`src/rtl/clarvi_split_sequencer.sv`:
```
// Runs 64-bit ops on the 32-bit clarvi_ALU as two halves and merges them into one writeback beat.
// Optional macro CLARVI_SEQ_FASTPATH_EN: present the beat during SECOND for 2-cycle latency.
package clarvi_seq_pkg;

  typedef enum logic [3:0] {
    ADD, SUB, SLT, SLTU, XOR, OR, AND, SL, SRL, SRA
  } alu_op_t;

  typedef struct packed {
    alu_op_t     op;
    logic        is32_bit_op;
    logic        instr_part;
    logic [31:0] immediate;
  } instr_t;

endpackage

module clarvi_split_sequencer
  import clarvi_seq_pkg::*;
(
  input  logic        clock,
  input  logic        reset,
  input  logic        flush,
  input  logic        in_valid,
  output logic        in_ready,
  input  instr_t      in_instr,
  input  logic [4:0]  in_rd,
  input  logic [63:0] in_rs1,
  input  logic [63:0] in_rs2,
  output instr_t      alu_instr,
  output logic [31:0] alu_rs1,
  output logic [31:0] alu_rs2,
  output logic        alu_stall,
  input  logic [31:0] alu_result,
  output logic        wb_valid,
  input  logic        wb_ready,
  output logic [4:0]  wb_rd,
  output logic [63:0] wb_value
);

  typedef enum logic [1:0] {IDLE, FIRST, SECOND, OUT} state_t;

  state_t      state_q, state_d;
  instr_t      instr_q, instr_d;
  logic [4:0]  rd_q, rd_d;
  logic [63:0] rs1_q, rs1_d;
  logic [63:0] rs2_q, rs2_d;
  logic [63:0] wb_value_q, wb_value_d;
  logic        hi_first_q, hi_first_d;

  logic        issuing;
  logic        part;
  logic        accept;
  logic [63:0] merged;

  always_comb begin
    issuing   = (state_q == FIRST) || (state_q == SECOND);
    part      = (state_q == SECOND) ? !hi_first_q : hi_first_q;
    merged    = part ? {alu_result, wb_value_q[31:0]} : {wb_value_q[63:32], alu_result};

    alu_instr            = instr_q;
    alu_instr.instr_part = part;
    alu_rs1   = part ? rs1_q[63:32] : rs1_q[31:0];
    alu_rs2   = part ? rs2_q[63:32] : rs2_q[31:0];
    alu_stall = !issuing;
    wb_rd     = rd_q;

`ifdef CLARVI_SEQ_FASTPATH_EN
    wb_valid = (state_q == OUT) || (state_q == SECOND);
    wb_value = (state_q == SECOND) ? merged : wb_value_q;
    in_ready = ((state_q == IDLE) ||
                (((state_q == OUT) || (state_q == SECOND)) && wb_ready)) && !flush && reset;
`else
    wb_valid = (state_q == OUT);
    wb_value = wb_value_q;
    in_ready = ((state_q == IDLE) || ((state_q == OUT) && wb_ready)) && !flush && reset;
`endif

    accept = in_valid && in_ready;
  end

  always_comb begin
    state_d    = state_q;
    instr_d    = instr_q;
    rd_d       = rd_q;
    rs1_d      = rs1_q;
    rs2_d      = rs2_q;
    hi_first_d = hi_first_q;
    wb_value_d = wb_value_q;

    case (state_q)
      IDLE:   if (accept) state_d = FIRST;
      FIRST:  state_d = SECOND;
`ifdef CLARVI_SEQ_FASTPATH_EN
      SECOND: begin
        if (wb_ready) state_d = accept ? FIRST : IDLE;
        else          state_d = OUT;
      end
`else
      SECOND: state_d = OUT;
`endif
      OUT:    if (wb_ready) state_d = accept ? FIRST : IDLE;
      default: state_d = IDLE;
    endcase

    if (issuing) wb_value_d = merged;

    // Compares and right shifts need the upper word first so the ALU can carry
    // sign/equality or shifted-in bits down into the lower word.
    if (accept) begin
      instr_d    = in_instr;
      rd_d       = in_rd;
      rs1_d      = in_rs1;
      rs2_d      = in_rs2;
      hi_first_d = !in_instr.is32_bit_op &&
                   ((in_instr.op == SLT) || (in_instr.op == SLTU) ||
                    (in_instr.op == SRL) || (in_instr.op == SRA));
    end

    if (flush) state_d = IDLE;
  end

  always_ff @(posedge clock or negedge reset) begin
    if (!reset) begin
      state_q    <= IDLE;
      instr_q    <= '0;
      rd_q       <= '0;
      rs1_q      <= '0;
      rs2_q      <= '0;
      hi_first_q <= 1'b0;
      wb_value_q <= '0;
    end else begin
      state_q    <= state_d;
      instr_q    <= instr_d;
      rd_q       <= rd_d;
      rs1_q      <= rs1_d;
      rs2_q      <= rs2_d;
      hi_first_q <= hi_first_d;
      wb_value_q <= wb_value_d;
    end
  end

endmodule

```
`config.mk`:
```
export PLATFORM = ihp-sg13g2
export DESIGN_NAME = clarvi_split_sequencer
export DESIGN_NICKNAME = d
export VERILOG_FILES = /design/src/rtl/clarvi_split_sequencer.sv
export SDC_FILE = /design/constraint.sdc
export NUM_CORES = 1
export LEC_CHECK = 0
export ABC_AREA = 1
export BUFFER_PORTS_ARGS = -buffer_cell sg13g2_buf_2
export CORE_MARGIN = 24
export CORE_UTILIZATION = 40
export DETAILED_ROUTE_END_ITERATION = 12
export PLACE_DENSITY_LB_ADDON = 0.15
export SETUP_SLACK_MARGIN = 0.1
export SYNTH_ARGS = -nofsm -noshare
export SYNTH_HDL_FRONTEND = slang
export SYNTH_SLANG_ARGS = --single-unit
export TNS_END_PERCENT = 1
```
`constraint.sdc`:
```
create_clock -name clock -period 1.75 [get_ports clock]
set_input_delay 0.0875 -clock clock [delete_from_list [all_inputs] [get_ports clock]]
set_output_delay 0.0875 -clock clock [all_outputs]
set_load 0.02 [all_outputs]
```
==> results of run 1 <==
-- final timing paths --
path                                       to  depth (start not counted)
worst max register to register      rs2_q[38]                          8
min in group asynchronous        alu_instr[0]                          2
worst max-delay path               alu_rs2[8]                          7
worst min register to register   wb_value[24]                          2
worst min-delay path            alu_instr[36]                          3
max in group asynchronous       alu_instr[29]                          5
-- final cells by class --
type	count	area (sq um)	share of cell area (%)
Sequential cell	237	11600	43.6
Clock buffer	42	1690	6.33
Timing Repair Buffer	688	7610	28.6
Multi-Input combinational cell	389	5510	20.7
Inverter	40	218	0.817
-- cells by family after synthesis --
logic type | count (synthesis)
compound gates | 70
xor+xnor | 2
buf+inv | 83
flops | 237
mux | 232
simple gates | 85
-- Yosys cell counts, drive strengths merged --
cell and count:
a21o 1, a21oi 1, and2 1, buf 43, dfrbpq 237, inv 40, mux2 232, nand2 75
nand3 4, nand4 2, nor2 3, o21ai 68, xnor2 1, xor2 1
-- power by group --
group          switching (mW)  internal (mW)  total, mW
clock                    1.56           3.07       4.63
sequential              0.875           11.0       11.9
combinational            3.52           3.49       7.01
total                    5.95           17.5       23.5
-- per-stage QoR --
| step | util (%) | setup slack (ns) | total power, mW | cell area (sq um) | std cells |
|---|---|---|---|---|---|
| 6_report | 60.4 | 0.223 | 23.5 | 26600 | 1396 |
| 5_1_grt | 60.4 | 0.107 | 24.5 | 26600 | 1396 |
| 4_1_cts | 60.3 | 0.0425 | 23.6 | 26600 | 1396 |
| 3_5_place_dp | 49.0 | 0.263 | 18.6 | 21600 | 1152 |
| 3_3_place_gp | 49.0 | 0.269 | 18.6 | 21600 | 1152 |
| 2_1_floorplan | - | 0.578 | 15.8 | 18000 | 709 |
-- per-layer routing --
| layer | track usage, % | vias up | routed length [um] |
|---|---|---|---|
| Metal5 | 0 | - | 0 |
| Metal2 | 20.2 | 3545 | 23700 |
| Metal1 | - | 3995 | - |
| Metal4 | 0.165 | 0 | 716 |
| Metal3 | 14.4 | 67 | 21100 |
-- worst max-delay path, stage by stage, from the launching register on --
cell,delay (ns)
dfrbpq_1,0.22
inv_1,0.08
a21o_1,0.13
nand2_2,0.08
buf_1,0.17
buf_2,0.17
mux2_1,0.19
buf_2,0.11
-- repair_timing --
action / CTS / global route
endpoints found under the setup margin: 49 / 52
hold buffers: 202 / 0
setup buffers: 0 / 0
resized for setup: 4 / 9
hold endpoints to repair: 234 / 0
-- sequential cells by signal, indices dropped and copies added, names as in the netlist --
| signal | count |
|---|---|
| state_q | 2 |
| wb_rd | 5 |
| wb_value | 64 |
| alu_instr | 37 |
| rs2_q | 64 |
| hi_first_q | 1 |
| rs1_q | 64 |
==> out/results.tsv, run 1 <==
metric	value	unit
fp-row-count	55	
status	complete, no violations	
first_pass_iters	4	
synth.top_cell.area_share	64.4	%
synth_seq_cells	237	
peakVddDrop	13900	uV
p_leak	1370	nW
grt_overflow	0	
hold_viol_final	0	
start_util	40.8	%
syn_area	18000	sq um
ys_warn_count	1	
crit_path_max_fanout	6	
final_cell_mix	buf_2, dfrbpq_1, mux2_1	
fill_cells	2063	
synth.top_cells.by_area	dfrbpq_1, mux2_1, o21ai_1	
vias	7607	
grt_use_total	8.54	%
path_class	register to output pin	
clk-insertion-delay-late	0.29	ns
fin_crit_sh	87.2	%
ys_types	17	
tap_cells	0	
grt_max_degree	9	
clockBufferDepth	3	
synth_comb_area_leader	multiplexers	
r2r_slack	0.33	ns
antenna_found_initial	0	
drv_cap	0	
synthSimpleGateAreaFrac	3.51	%
grt_pass1_vias	8449	
slew_headroom	90.4	%
synth_mux_area_share	23.4	%
cts-buffers-inserted	39	
synth.avg_cell_area	25.4	sq um
nets	1603	
ys_seq_area_share	64.4	%
synth_compound_area_share	3.55	%
worst_slew_pin_slew	0.241	ns
drt_iter0_drc	363	
worstReg2RegStart	state_q[1]	
setup_tns	0	ns
drive_gt1_share	32.2	%
cts.clk_slew.worst_paths	0.03	ns
post-dp-hpwl	34800	um
synth_top_cell_by_area	dfrbpq_1	
wl	45500	um
rsz0062_at_grt	false	
drtAntennaViolNets	0	
fp.dieW	260	um
cts_root_buf	buf_8	
setup_viol	0	
dieArea	67700	sq um
clock.fmax	655	MHz
post-route-min-period	1.53	ns
die_h	260	um
final_common_cell	buf_2	
core_area	44100	sq um
arrival	1.44	ns
synth_xor_area_share	0.161	%
drv_slew	0	
syn_inst	709	
cp.required	1.66	ns
grt_pass1_wl	65100	um
avgViaCountPerCell	5.45	
end_kind	output pin	
hold_class	primary input to register	
wire_per_inst	32.6	um
clock_skew	0.00857	ns
drv_fanout	0	
syn-num-nets	917	
clock_sinks	237	
htree_levels	3	
worstSetupStartpoint	state_q[0]	
syn2layout_area_growth	47.9	%
port_buffers	380	
finalWeightedCongestion	0.598	
num_io_pins	382	
remaining_drc_errors	0	
cts_tree	built	
min-delay-start	in_instr[36]	
hold_ws	0.0254	ns
worstSetupStartpointType	register	
powerDensity	882	nW/um^2
antenna_cells	0	
Note: power is estimated with default switching activity, not from simulation.
==> run 2, diff against run 1 <==
--- a/config.mk
+++ b/config.mk
@@ -7,8 +7,9 @@
 export LEC_CHECK = 0
 export ABC_AREA = 1
 export BUFFER_PORTS_ARGS = -buffer_cell sg13g2_buf_2
-export CORE_MARGIN = 24
+export CORE_MARGIN = 20
 export CORE_UTILIZATION = 40
+export CTS_CLUSTER_DIAMETER = 60
 export DETAILED_ROUTE_END_ITERATION = 12
 export PLACE_DENSITY_LB_ADDON = 0.15
 export SETUP_SLACK_MARGIN = 0.1
==> out/results.tsv, run 2 (synthesized netlist as in run 1, its figures left out) <==
metric	value	unit	change
hold_class	primary input to register		
setup_tns	0	ns	unchanged
p_leak	1350	nW	-1.5%
num_io_pins	382		unchanged
rsz0062_at_grt	true		
tap_cells	0		unchanged
fin_util	61.1	%	+0.70 points
grt_pass1_wl	64700	um	-0.53%
clk-insertion-delay-late	0.29	ns	about the same
cts-buffers-inserted	41		+5.1%
wire_per_inst	31.1	um	-4.4%
clock_skew	0.00728	ns	-0.00128 ns
drt_iter0_drc	296		-18%
path_cells	inv_1 -> a21o_1 -> nand2_2 -> buf_1 -> buf_2 -> mux2_1 -> buf_2		
slowest_delay	0.22	ns	about the same
multiInputGateArea	5510	sq um	unchanged
antenna_cells	0		unchanged
cp.required	1.66	ns	about the same
antenna_found_initial	0		unchanged
post-dp-hpwl	33400	um	-4.0%
final_cell_mix	buf_2, dfrbpq_1, mux2_1		
post-route-min-period	1.54	ns	+0.00892 ns
final_common_cell	buf_2		
powerDensity	876	nW/um^2	-0.67%
slew_headroom	89.5	%	-0.94 points
vias	7629		+0.29%
cts_setup_buffers	0		unchanged
fp-row-count	55		unchanged
clock_sinks	237		unchanged
port_buffers	380		unchanged
path_class	register to output pin		
r2r_slack	0.32	ns	about the same
drv_fanout	0		unchanged
finalWeightedCongestion	0.614		+2.8%
status	complete, no violations		
core_area	44000	sq um	-0.23%
htree_levels	3		unchanged
wl	44000	um	-3.2%
cts.clk_slew.worst_paths	0.02	ns	about the same
die_h	252	um	-3.1%
setup_ws	0.215	ns	-0.00892 ns
nets	1613		+0.62%
cts_tree	built		
clock.fmax	651	MHz	-0.58%
crit_path_max_fanout	8		+2
dieArea	63600	sq um	-6.1%
grt_pass1_vias	8625		+2.1%
first_pass_iters	4		unchanged
dp.cells	1159		+0.61%
crit_slowest_cell	dfrbpq_1		
worstSetupStartpointType	register		
arrival	1.45	ns	about the same
cp_common_cell	buf_2		
fin_crit_sh	87.7	%	+0.51 points
fp.dieW	252	um	-3.1%
regArea	11600	sq um	unchanged
fill_cells	2068		+0.24%
preCtsSetupSlack	0.220	ns	-0.0434 ns
worst_slew_pin_slew	0.264	ns	+0.0235 ns
end_kind	output pin		
drv_slew	0		unchanged
setup_viol	0		unchanged
start_util	40.9	%	+0.093 points
fin_cells	1413		+1.2%
avgViaCountPerCell	5.40		-0.92%
syn2layout_area_growth	49.2	%	
grt_use_total	8.91	%	+0.37 points
grt_max_degree	9		unchanged
peakVddDrop	27700	uV	+99%
drive_gt1_share	32.3	%	+0.18 points
clockBufferDepth	3		unchanged
remaining_drc_errors	0		unchanged
hold_viol_final	0		unchanged
grt_overflow	0		unchanged
cts_root_buf	buf_8		
drtAntennaViolNets	0		unchanged
drv_cap	0		unchanged
-- run 2: changes by cell type in the layout (fill, tap and decap cells not counted) --
cell	delta
buf_4	+13
buf_1	+4
inv_2	+4
inv_1	+4
buf_2	-13
dlygate4sd3_1	+1
inv_4	+1
buf_8	+3
-- run 2: worst paths after layout --
| check | start | endpoint | cells past startpoint |
|---|---|---|---|
| worst max-delay path | state_q[0] | alu_rs2[1] | 7 |
| worst min-delay path | wb_ready | state_q[0] | 4 |
| worst max register to register | state_q[1] | rs2_q[42] | 6 |
| worst min register to register | wb_value[10] | wb_value[10] | 2 |
| max in group asynchronous | reset | rs2_q[16] | 5 |
| min in group asynchronous | reset | wb_value[19] | 2 |
-- run 2: critical path, delay by kind of cell (launching register included) --
kind                   cells  cell delay, ns
multiplexers               1            0.21
AND/OR/NAND/NOR            1            0.08
buffers and inverters      4            0.54
flip-flops                 1            0.22
AO/OA/AOI/OAI              1            0.12
-- run 2: layout make-up --
type                            instances  share of cell area, %
Clock inverter                          9                  0.229
Inverter                               40                  0.810
Multi-Input combinational cell        389                   20.5
Clock buffer                           42                   6.28
Sequential cell                       237                   43.2
Timing Repair Buffer                  696                   29.0
-- run 2: where the power goes --
group          switching [mW]  total [mW]  internal (mW)
combinational            3.48        7.01           3.53
sequential              0.875        11.9           11.0
clock                    1.59        4.69           3.09
-- run 2: per-stage QoR --
step           power (mW)  hold WS (ns)  area (sq um)
2_1_floorplan        15.8         0.170         18000
3_3_place_gp         18.6         0.277         21800
3_5_place_dp         18.6         0.273         21800
4_1_cts              23.6      0.000231         26800
5_1_grt              24.6        0.0326         26900
6_report             23.6        0.0453         26900
-- run 2: per-layer routing --
metal	up-vias	track usage, %	wire length, um	share of wire, %
Metal1	4023	-	-	-
Metal2	3547	20.9	22900	52
Metal3	57	15.2	20600	47
Metal4	2	0.115	503	1.1
Metal5	-	0	1	0.0023
-- run 2: timing repair --
| item | in CTS | in global routing |
|---|---|---|
| gates resized for setup | 4 | 8 |
| endpoints found under the hold margin | 232 | 1 |
| endpoints found under the setup margin | 37 | 51 |
| hold buffers | 202 | 1 |
